===== src/rtl/pipe_hazard_ctrl.sv =====
// Stall/flush sequencer for the 5-stage RV32 pipeline: arbitrates memory wait
// states, mul/div occupancy, EX redirects and load-use hazards each cycle.
module pipe_hazard_ctrl #(
  parameter int REG_ADDR_W  = 5,
  parameter int MEM_TIMEOUT = 255
) (
  input  logic                  clk,
  input  logic                  rst,
  input  logic                  id_valid,
  input  logic [REG_ADDR_W-1:0] id_rs1_addr,
  input  logic [REG_ADDR_W-1:0] id_rs2_addr,
  input  logic                  id_uses_rs1,
  input  logic                  id_uses_rs2,
  input  logic                  ex_is_load,
  input  logic                  ex_wb_en,
  input  logic [REG_ADDR_W-1:0] ex_rd,
  input  logic                  ex_muldiv,
  input  logic                  muldiv_done,
  input  logic                  ex_redirect,
  input  logic                  mem_req,
  input  logic                  mem_ready,
  output logic                  muldiv_start,
  output logic                  pc_stall,
  output logic                  ifid_stall,
  output logic                  idex_stall,
  output logic                  exmem_stall,
  output logic                  idex_bubble,
  output logic                  exmem_bubble,
  output logic                  memwb_bubble,
  output logic                  ifid_flush,
  output logic                  idex_flush,
  output logic                  redirect_take,
  output logic                  mem_err,
  output logic [31:0]           stall_cnt,
  output logic [31:0]           flush_cnt
);

  typedef enum logic [1:0] {RUN, MD_BUSY, MD_HOLD} state_t;

  localparam logic [15:0] TIMEOUT = 16'(MEM_TIMEOUT);

  state_t      state_reg, state_next;
  logic [15:0] wd_reg, wd_next;
  logic        mem_err_reg;
  logic [31:0] stall_cnt_reg, flush_cnt_reg;

  logic mem_stall, load_use, md_wait, start_c;

  always_comb begin
    mem_stall = mem_req && !mem_ready;
    load_use  = id_valid && ex_is_load && ex_wb_en && (ex_rd != '0) &&
                ((id_uses_rs1 && id_rs1_addr == ex_rd) ||
                 (id_uses_rs2 && id_rs2_addr == ex_rd));
    md_wait   = (state_reg == MD_BUSY && !muldiv_done) ||
                (state_reg == MD_HOLD && mem_stall);
    start_c   = (state_reg == RUN) && ex_muldiv && !mem_stall;
  end

  always_comb begin
    state_next = state_reg;
    case (state_reg)
      RUN:     if (start_c && !muldiv_done) state_next = MD_BUSY;
      MD_BUSY: if (muldiv_done) state_next = mem_stall ? MD_HOLD : RUN;
      MD_HOLD: if (!mem_stall) state_next = RUN;
      default: state_next = RUN;
    endcase
  end

  // Priority chain; a deferred redirect simply re-presents once md_wait drops.
  always_comb begin
    muldiv_start  = 1'b0;
    pc_stall      = 1'b0;
    ifid_stall    = 1'b0;
    idex_stall    = 1'b0;
    exmem_stall   = 1'b0;
    idex_bubble   = 1'b0;
    exmem_bubble  = 1'b0;
    memwb_bubble  = 1'b0;
    ifid_flush    = 1'b0;
    idex_flush    = 1'b0;
    redirect_take = 1'b0;
    if (!rst) begin
      muldiv_start = start_c;
      if (mem_stall) begin
        pc_stall     = 1'b1;
        ifid_stall   = 1'b1;
        idex_stall   = 1'b1;
        exmem_stall  = 1'b1;
        memwb_bubble = 1'b1;
      end else if (md_wait) begin
        pc_stall     = 1'b1;
        ifid_stall   = 1'b1;
        idex_stall   = 1'b1;
        exmem_bubble = 1'b1;
      end else if (ex_redirect) begin
        redirect_take = 1'b1;
        ifid_flush    = 1'b1;
        idex_flush    = 1'b1;
      end else if (load_use) begin
        pc_stall    = 1'b1;
        ifid_stall  = 1'b1;
        idex_bubble = 1'b1;
      end
    end
  end

  // Watchdog counts consecutive memory-stall cycles and saturates at the limit.
  always_comb begin
    wd_next = '0;
    if (mem_stall) wd_next = (wd_reg == TIMEOUT) ? wd_reg : wd_reg + 16'd1;
  end

  always_ff @(posedge clk or posedge rst) begin
    if (rst) begin
      state_reg     <= RUN;
      wd_reg        <= '0;
      mem_err_reg   <= 1'b0;
      stall_cnt_reg <= '0;
      flush_cnt_reg <= '0;
    end else begin
      state_reg <= state_next;
      wd_reg    <= wd_next;
      if (wd_next == TIMEOUT) mem_err_reg <= 1'b1;
      if (pc_stall) stall_cnt_reg <= stall_cnt_reg + 32'd1;
      if (redirect_take) flush_cnt_reg <= flush_cnt_reg + 32'd1;
    end
  end

  assign mem_err   = mem_err_reg;
  assign stall_cnt = stall_cnt_reg;
  assign flush_cnt = flush_cnt_reg;

endmodule


===== config.mk =====
export PLATFORM = asap7
export DESIGN_NAME = pipe_hazard_ctrl
export DESIGN_NICKNAME = d
export VERILOG_FILES = /design/src/rtl/pipe_hazard_ctrl.sv
export SDC_FILE = /design/constraint.sdc
export NUM_CORES = 1
export LEC_CHECK = 0
export BUFFER_PORTS_ARGS = -buffer_cell BUFx2_ASAP7_75t_R
export CAP_MARGIN = 20
export CELL_PAD_IN_SITES_DETAIL_PLACEMENT = 0
export CELL_PAD_IN_SITES_GLOBAL_PLACEMENT = 2
export CORE_UTILIZATION = 30
export CORNER = TC
export CTS_CLUSTER_DIAMETER = 30
export DETAILED_ROUTE_END_ITERATION = 7
export PLACE_DENSITY_LB_ADDON = 0.1
export RECOVER_POWER = 100
export REMOVE_ABC_BUFFERS = 1
export SETUP_SLACK_MARGIN = 2.0
export SLEW_MARGIN = 20
export SYNTH_ARGS = -nofsm -noshare
export SYNTH_HDL_FRONTEND = slang
export SYNTH_SLANG_ARGS = --single-unit

===== constraint.sdc =====
# times in ps, capacitances in fF
create_clock -name clk -period 1740 [get_ports clk]
set_input_delay 261 -clock clk [delete_from_list [all_inputs] [get_ports clk]]
set_output_delay 261 -clock clk [all_outputs]
set_load 2 [all_outputs]

After elaboration in Yosys (flattened, before gate mapping)

Index checks and enable logic that the tools add are counted.

Word-level logic and storage cells: 64
Flip-flop bits (word level): 83
Latch bits: 0
Bits in writable memories: 0
Memories: 0
Input port bits: 27
Memory bits (read-only): 0
Output and inout bits: 76

Order comparisons: 0
Add/sub/neg operators: 3
Multiply operators: 0
Reduce and logical (&&, ||, !) cells: 20
Div/mod/pow operators: 0
Shift operators: 0
Equal/unequal tests: 9
Bitwise gates (word level): 0
Mux-type cells: 27

Operators by type and width:

| kind                  | count |
|---|---|
| $add 32x1->32 const B | 2 |
| $eq 16x8->1 const B   | 2 |
| $mux 16               | 2 |
| $mux 1                | 20 |
| $add 16x1->16 const B | 1 |
| $logic_and 1x1->1     | 12 |
| $eq 5x5->1            | 2 |
| $mux 2                | 4 |
| $pmux 2 s3            | 1 |
| $reduce_bool 5->1     | 1 |
| $ne 2x2->1 const B    | 2 |
| $logic_not 1->1       | 3 |
| $reduce_and 3->1      | 1 |
| $eq 2x1->1 const B    | 1 |
| $eq 2x2->1 const B    | 1 |
| $logic_not 2->1       | 1 |
| $logic_or 1x1->1      | 2 |
| $ne 2x1->1 const B    | 1 |

Logic depth before layout (Yosys ltp)

Gate-level depths: netlist of run 1.

Depth after elaboration: 9
Depth in mapped cells: 8
Gate-level depth less buffers: 7

Worst setup path before layout of run 1

No wires, ideal clock.

Path kind: input -> output
From: input rst
To: output pc_stall
Cell stages on the path: 6
Path buffers: 2
Arrival time: 709.0 ps
Required time: 1,479.0 ps
Path slack: 770.0 ps
Path through: INVx1 > AND4x1 > AOI21x1 > BUFx2 > INVx1 > BUFx2

Longest elaborated chain between the ends: 1

RTL lines:

| element         | line | RTL |
|---|---|---|
| start, declared | 8    | `input logic rst,` |
| $mux 1          | --   |  |
| end, declared   | 23   | `output logic pc_stall,` |

No other way between the ends.

Worst setup path after layout of run 1

From: input rst
To: output pc_stall

Longest elaborated chain between the ends: 1

RTL lines:

| element | line | RTL |
|---|---|---|
| $mux 1  | 82   | `if (!rst) begin` |

No other way between the ends.

==> metrics.txt, run 1 <==
status complete, no violations; WL final 1.357 mm; final setup TNS 0 ps; layout cell share with drive strength beyond 1 37.83%; CTS root buf BUFx4; Area after DPL 78.75 um^2; Tcrit/Tclk final 49.33%; commonest non-fill, non-tap cell in the layout BUFx2; Post-Synthesis Cell Area 65.49 um^2; Finished Layout Cells 716; fmax 1.165 GHz; leakage power 55.31 nW; Critical Setup Path Class in2out; layout filler cell count 1110; ys async rst share 100.0%; multi-input logic area 29.58 um^2; Max Slew Vio Count 0; FF+latch area 31.46 um^2; CTS Sinks 83; dpl ws 977.2 ps; CTS tree done; first-pass GRT wire length 2.135 mm; hold_buf cts 0; number of buffers created by CTS 9; final core utilization 37.44%; Post-DRT Antenna Nets 0; clk buf depth 2; die height 16.78 um; gpl congestion 0.5530; Design Area, Final 80.47 um^2; endpoints failing setup 0; share of the yosys chip area belonging to registers 48.04%; Initial Util 30.47%; largest net degree at the start of global routing 63; ys flop type DFFASRHQNx1; slew of the pin with the lowest slew margin 282.4 ps; GRT Util Overall 5.900%; Synth Register Bits 83; CP endpoint kind output port; die area 281.4 um^2; worst skew pair latency 65 ps; Power, Total 0.1342 mW; number of setup buffers added after CTS 0; drc violations 0; Avg Inst Size Synth 0.1556 um^2; n_diodes 0; Overflow after GRT 0; max_slew headroom 11.76%; commonest non-fill, non-tap cells in the layout 105 x BUFx2, 83 x DFFASRHQNx1, 83 x TIEHIx1, 75 x INVx1, 67 x XNOR2x2; dpl cells 700; Avg WL per Cell 1.895 um; Max Cap Violations 0; dpl hpwl 1.012 mm; Hold Violations, Final 0; DR pass1 iterations 2; Worst VDD drop 0.4138 mV; CTS resizes 0; Buffers on Ports 102; DR WL M4 88 um; DR vias 4517; Final Worst Setup Slack 881.6 ps; Distinct cells, synth 30; Cells after Synth 421; RSZ-0062 raised after global routing false; io pins 103; min Tclk post-route 858.4 ps; WP data arrival 597 ps; core area 214.9 um^2; crit path max fanout 32; Rows 54; clock input transition at the sequential cells of the worst setup and hold paths 24 ps; power density cells 1668 mW/mm^2; Required @ worst endpoint 1479 ps; H-tree depth 3; Syn. warnings 1; First DRT Iteration DRCs 77; post-DR vias/cell 6.309; M3 wire length 637 um; CP Launch Type primary input; vias in the first global route 4204; HP Class reg2reg; Die Wd 16.78 um; area growth from synthesis to layout 22.86%; WL M2 563 um; Nets 630; clk_skew 4.428 ps; final hold slack 62.34 ps
metal layers:
metal	part of all wire (%)	GRT usage [%]	up-vias
M1	-	-	1682
M2	41	13.70	2541
M3	47	11.02	214
M4	6.5	1.794	80
M5	4.9	2.564	0
M6	0	0	0
M7	0	0	-
area by class of cell:
type                    instances  share of cell area [%]
tie cells                      83                   4.512
flip-flops and latches         83                   39.10
repair buffers                104                   9.422
clock inverters                 3                  0.2899
inverters                      75                   4.077
well taps                     108                   3.914
multi-input cells             247                   36.76
clock buffers                  13                   1.921
final timing paths:
path,cells past startpoint,to,from,slack [ps]
min in group asynchronous,2,flush_cnt[8],rst,248
max in group asynchronous,3,flush_cnt[22],rst,1269
setup / recovery,7,pc_stall,rst,882
hold reg to reg,1,flush_cnt[28],flush_cnt[28],62
hold / removal,1,flush_cnt[28],flush_cnt[28],62
setup reg to reg,6,stall_cnt[23],stall_cnt[2],1282
synthesized netlist by cell type (all sizes together) (10+ instances only):
| cell | count | area (um^2) |
|---|---|---|
| DFFASRHQN | 83 | 31.46 |
| INV | 75 | 3.281 |
| XNOR2 | 68 | 10.92 |
| OR3 | 31 | 2.712 |
| OR4 | 28 | 2.858 |
| OR5 | 19 | 2.216 |
| AND2 | 15 | 1.312 |
| BUF | 15 | 1.123 |
| OAI21 | 12 | 1.400 |
| AND3 | 10 | 0.8748 |
| NOR2 | 10 | 0.8748 |
| OA21 | 10 | 1.021 |
critical path: stages:
cell and delay, ps:
BUFx2 19, INVx1 95, AND4x1 65, AOI21x1 13, BUFx2 59, INVx1 33
BUFx2 29
power breakdown:
group          internal, mW  switching (mW)
Sequential           0.0507         0.00846
Clock                0.0168          0.0197
Combinational        0.0195          0.0189
kinds of logic (layout without fill, tap and decap cells):
family,count (synthesis),after routing,share of synthesized area [%]
AND/OR/NAND/NOR,137,137,20.39
XOR/XNOR,73,73,17.90
flip-flops,83,83,48.04
other,1,83,0.06679
AO/OA/AOI/OAI,37,37,6.879
buffers and inverters,90,195,6.723
(Power assumes the default switching activity.)
==> inputs of run 2 (changes only) <==
==> constraint.sdc (replaced) <==
# times in ps, capacitances in fF
create_clock -name clk -period 730 [get_ports clk]
set_input_delay 109.5 -clock clk [delete_from_list [all_inputs] [get_ports clk]]
set_output_delay 109.5 -clock clk [all_outputs]
set_load 2 [all_outputs]
==> run 2 against run 1 <==
Compared with the run above:
- clock power grew 120%
- first-iteration DRC count grew 9.1%
- critical path depth is the same
- global-route usage is essentially flat
- final area shrank 0.25%
- core utilization shrank 0.095 points
- combinational power grew 140%
- critical path type unchanged
- clock skew grew 0.33 ps
- largest power group unchanged
- flip-flop and latch count is the same
- sequential power grew 140%
- via count shrank 2.1%
- non-clock buffer count is the same
==> metrics.txt, run 2 (same netlist as run 1, synthesis figures left out) <==
status complete, no violations; dpl ws 237.9 ps; worst skew pair latency 64 ps; sw power 0.1093 mW; commonest non-fill, non-tap cell in the layout BUFx2; Post-DRT Antenna Nets 0; Buffers on Ports 102; HP Class reg2reg; Seq pwr share 45.0%; Final Worst Setup Slack 219.7 ps; Design Area, Final 80.26 um^2; Tcrit/Tclk final 69.90%; vias in the first global route 4261; Finished Layout Cells 714; DR vias 4420; internal power 0.2034 mW; Avg WL per Cell 1.857 um; Die Wd 16.78 um; power density cells 3896 mW/mm^2; CP Launch Type primary input; area growth from synthesis to layout 22.55%; GRT Util Overall 5.873%; min Tclk post-route 510.3 ps; final setup TNS 0 ps; Sw Share 34.94%; WP data arrival 401 ps; leakage power 55.06 nW; first-pass GRT wire length 2.124 mm; reg2reg start stall_cnt[1]; worst r2r dst stall_cnt[28]; layout cell share with drive strength beyond 1 37.79%; Area after DPL 78.75 um^2; core area 214.9 um^2; die area 281.4 um^2; n_diodes 0; dpl cells 700; CTS resizes 0; number of buffers created by CTS 9; Required @ worst endpoint 621 ps; Nets 630; CP endpoint kind output port; WHS Endpoint flush_cnt[28]; largest net degree at the start of global routing 50; crit path max fanout 49; drc violations 0; post-DR vias/cell 6.190; Initial Util 30.47%; number of setup buffers added after CTS 0; CTS root buf BUFx4; clk buf depth 2; DR pass1 iterations 3; commonest non-fill, non-tap cells in the layout 106 x BUFx2, 83 x DFFASRHQNx1, 83 x TIEHIx1, 74 x INVx1, 67 x XNOR2x2; Hold Violations, Final 0; die height 16.78 um; WL final 1.326 mm; io pins 103; final core utilization 37.34%; HP Start flush_cnt[28]; dpl hpwl 1.000 mm; clock network fraction of design power 25.7%; H-tree depth 3; gpl congestion 0.5443; CTS tree done; clk_skew 4.754 ps; Max Slew Vio Count 0; Worst R2R Setup Slack 271 ps; hold_buf cts 0; Worst VDD drop 0.8555 mV; final hold slack 63.02 ps; First DRT Iteration DRCs 84; clock input transition at the sequential cells of the worst setup and hold paths 23 ps; Overflow after GRT 0; Comb power frac 29.2%; max_slew headroom 46.72%; slew of the pin with the lowest slew margin 170.5 ps; Max Cap Violations 0; RSZ-0062 raised after global routing false; endpoints failing setup 0; Critical Setup Path Class in2out; Power, Total 0.3127 mW; CTS Sinks 83; Rows 54; worst reg2reg path depth 6; fmax 1.960 GHz; WHS Path Cells 1
## run 2: metal layers
metal / wire (um) / GRT usage, % / share of wire [%]
M2: 544 / 13.10 / 41
M3: 643 / 11.56 / 48
M4: 76 / 1.752 / 5.7
M5: 61 / 2.406 / 4.6
M6: 0 / 0 / 0
M7: 0 / 0 / 0
## run 2: worst max-delay path by stage
stage,startpoint,slack [ps],end,cells after the start
final,rst,220,pc_stall,7
after global placement,rst,240,ifid_stall,7
after detailed placement,rst,238,pc_stall,7
after global routing,rst,200,ifid_stall,7
after floorplan,rst,37,ifid_stall,4
after CTS,rst,237,pc_stall,7
## run 2: power groups by stage
stage                     logic [mW]  clock network [mW]  registers, mW
final                         0.0914              0.0805          0.141
after global placement        0.0924                   0          0.144
after floorplan               0.0642                   0          0.141
after CTS                     0.0930              0.0837          0.141
after global routing          0.0968              0.0876          0.143
after detailed placement      0.0926                   0          0.144
## run 2: critical path, stage by stage
cell and delay (ps):
BUFx2 21, INVx3 59, AND4x1 56, AOI21x1 13, BUFx2 59, INVx1 34, BUFx2 30
## run 2: final cells by class
type	count	area [um^2]
tie cells	83	3.630
well taps	108	3.149
multi-input cells	247	29.58
flip-flops and latches	83	31.46
clock inverters	1	0.1021
fillers	1113	134.7
clock buffers	13	1.443
repair buffers	104	7.582
inverters	75	3.310
==> inputs of run 3 (changes only) <==
--- a/config.mk
+++ b/config.mk
@@ -5,6 +5,7 @@
 export SDC_FILE = /design/constraint.sdc
 export NUM_CORES = 1
 export LEC_CHECK = 0
+export ABC_AREA = 1
 export BUFFER_PORTS_ARGS = -buffer_cell BUFx2_ASAP7_75t_R
 export CAP_MARGIN = 20
 export CELL_PAD_IN_SITES_DETAIL_PLACEMENT = 0
==> constraint.sdc (replaced) <==
# times in ps, capacitances in fF
create_clock -name clk -period 510 [get_ports clk]
set_input_delay 76.5 -clock clk [delete_from_list [all_inputs] [get_ports clk]]
set_output_delay 76.5 -clock clk [all_outputs]
set_load 2 [all_outputs]
==> run 3 against run 2 <==
Compared with the run above:
- wire length rose by 33%
- cell count rose by 29%
- worst setup slack got worse by 150 ps
==> metrics.txt, run 3 <==
status complete, no violations; Distinct cells, synth 34; Avg Inst Size Synth 0.1386 um^2; post-synth top area cell DFFASRHQNx1; core area 275.7 um^2; vias in the first global route 5296; die height 18.82 um; Design Area, Final 99.58 um^2; ys flop type DFFASRHQNx1; Area after DPL 97.98 um^2; clock input transition at the sequential cells of the worst setup and hold paths 29 ps; DR vias 5582; Post-Synthesis Cell Area 84.84 um^2; ys async rst share 100.0%; io pins 103; Area contributors post-synth DFFASRHQNx1 37%, XOR2x2 9.1%, NAND2x1 8.2%; dpl hpwl 1.398 mm; drc violations 0; CP endpoint kind flip-flop; gpl congestion 0.5340; share of the yosys chip area belonging to registers 37.09%; Rows 61; power density cells 6019 mW/mm^2; CP Launch Type flip-flop; WP data arrival 487 ps; die area 354.0 um^2; top-count cell post-synth INVx1; most frequent cells after synthesis 100 x INVx1, 83 x DFFASRHQNx1, 80 x NAND2x1, 69 x NOR2x1, 50 x OAI21x1; Post-DRT Antenna Nets 0; Avg WL per Cell 1.908 um; Die Wd 18.82 um; fmax 2.275 GHz; clock network fraction of design power 20.7%; post-synth top area share 37.09%; Syn. warnings 1; commonest non-fill, non-tap cell in the layout INVx1; post-DR vias/cell 6.041; CTS root buf BUFx4; CTS Sinks 83; CTS resizes 0; n_diodes 0; Cells after Synth 612; Buffers on Ports 102; First DRT Iteration DRCs 71; number of setup buffers added after CTS 0; Seq pwr share 38.6%; largest net degree at the start of global routing 71; CTS tree done; H-tree depth 3; GRT Util Overall 6.146%; Max Slew Vio Count 0; Synth Register Bits 83; Sw Share 42.85%; Required @ worst endpoint 557 ps; DR pass1 iterations 2; first-pass GRT wire length 2.790 mm; endpoints failing setup 0; layout cell share with drive strength beyond 1 28.68%; hold_buf cts 0; internal power 0.3425 mW; Worst VDD drop 1.326 mV; slew of the pin with the lowest slew margin 223.8 ps; Critical Setup Path Class reg2reg; WL final 1.763 mm; commonest non-fill, non-tap cells in the layout 105 x INVx1, 103 x BUFx2, 83 x DFFASRHQNx1, 83 x TIEHIx1, 81 x NAND2x1; Hold Violations, Final 0; Overflow after GRT 0; final core utilization 36.12%; RSZ-0062 raised after global routing false; crit path max fanout 41; number of buffers created by CTS 9; Initial Util 30.77%; Tcrit/Tclk final 86.20%; Max Cap Violations 0; area growth from synthesis to layout 17.37%; leakage power 72.23 nW; final setup TNS 0 ps; min Tclk post-route 439.6 ps; worst skew pair latency 68 ps; max_slew headroom 30.08%; Power, Total 0.5994 mW; final hold slack 17.00 ps; sw power 0.2568 mW; clk_skew 5.867 ps; HP Class in2async; clk buf depth 2; Comb power frac 40.8%; Nets 824
run 3: changes by cell type in the layout (fill, tap and decap cells not counted), moves of 11 or more:
cell     change
NAND2x1     +79
XNOR2x2     -63
NOR2x1      +60
XOR2x2      +43
OAI21x1     +38
INVx1       +31
OR3x1       -24
OR4x1       -24
NAND3x1     +20
OR5x1       -17
NAND2x2     +14
AOI21x1     +11
run 3: path summary, 6_finish.rpt:
check | endpoint | startpoint | slack, ps | cells after the start
min in group clk | mem_err | mem_err | 55 | 1
max in group asynchronous | wd_reg[5] | rst | 388 | 3
worst min-delay path | flush_cnt[9] | rst | 17 | 2
worst max register to register | stall_cnt[0] | state_reg[0] | 70 | 9
worst max-delay path | stall_cnt[0] | state_reg[0] | 70 | 9
worst min register to register | mem_err | mem_err | 55 | 1
run 3: cell families (layout without fill, tap and decap cells):
| logic type | count (synthesis) | in the layout | synth area share [%] |
|---|---|---|---|
| AND/OR/NAND/NOR | 263 | 263 | 32.20 |
| buffers and inverters | 121 | 229 | 7.940 |
| AO/OA/AOI/OAI | 83 | 83 | 11.03 |
| flip-flops | 83 | 83 | 37.09 |
| XOR/XNOR | 61 | 61 | 11.69 |
| other | 1 | 83 | 0.05156 |
run 3: metrics by stage:
stage | setup slack, ps | std cells
after floorplan | 10.17 | 682
after global placement | 99.26 | 908
after detailed placement | 95.18 | 908
after CTS | 90.81 | 924
after global routing | 46.94 | 924
final | 70.36 | 924
run 3: power by group through the flow:
| stage | clock network [mW] | registers, mW | logic (mW) |
|---|---|---|---|
| after global routing | 0.133 | 0.235 | 0.259 |
| after global placement | 0 | 0.236 | 0.247 |
| after CTS | 0.128 | 0.232 | 0.249 |
| final | 0.124 | 0.231 | 0.244 |
| after floorplan | 0 | 0.232 | 0.185 |
| after detailed placement | 0 | 0.237 | 0.249 |
run 3: cell type report:
class | count | area, um^2
Timing Repair Buffer | 104 | 7.655
Clock inverter | 6 | 0.7727
Tap cell | 122 | 3.558
Multi-Input combinational cell | 407 | 46.48
Fill cell | 1473 | 176.1
Inverter | 109 | 4.899
Sequential cell | 83 | 31.46
Tie cell | 83 | 3.630
Clock buffer | 10 | 1.123
run 3: routing by layer:
layer	vias up	global-route usage [%]	routed length, um
M1	2164	-	-
M2	3148	14.80	781
M3	212	11.57	821
M4	56	1.765	100
M5	2	2.038	59
M6	0	0	0
M7	-	0	0
run 3: critical path, cell delays in order (launching register included):
cell	delay [ps]
DFFASRHQNx1	66
INVx1	21
AND3x4	29
INVx1	27
NAND2x2	21
AND2x2	27
INVx3	15
NAND2x2	36
BUFx2	116
XOR2x1	45
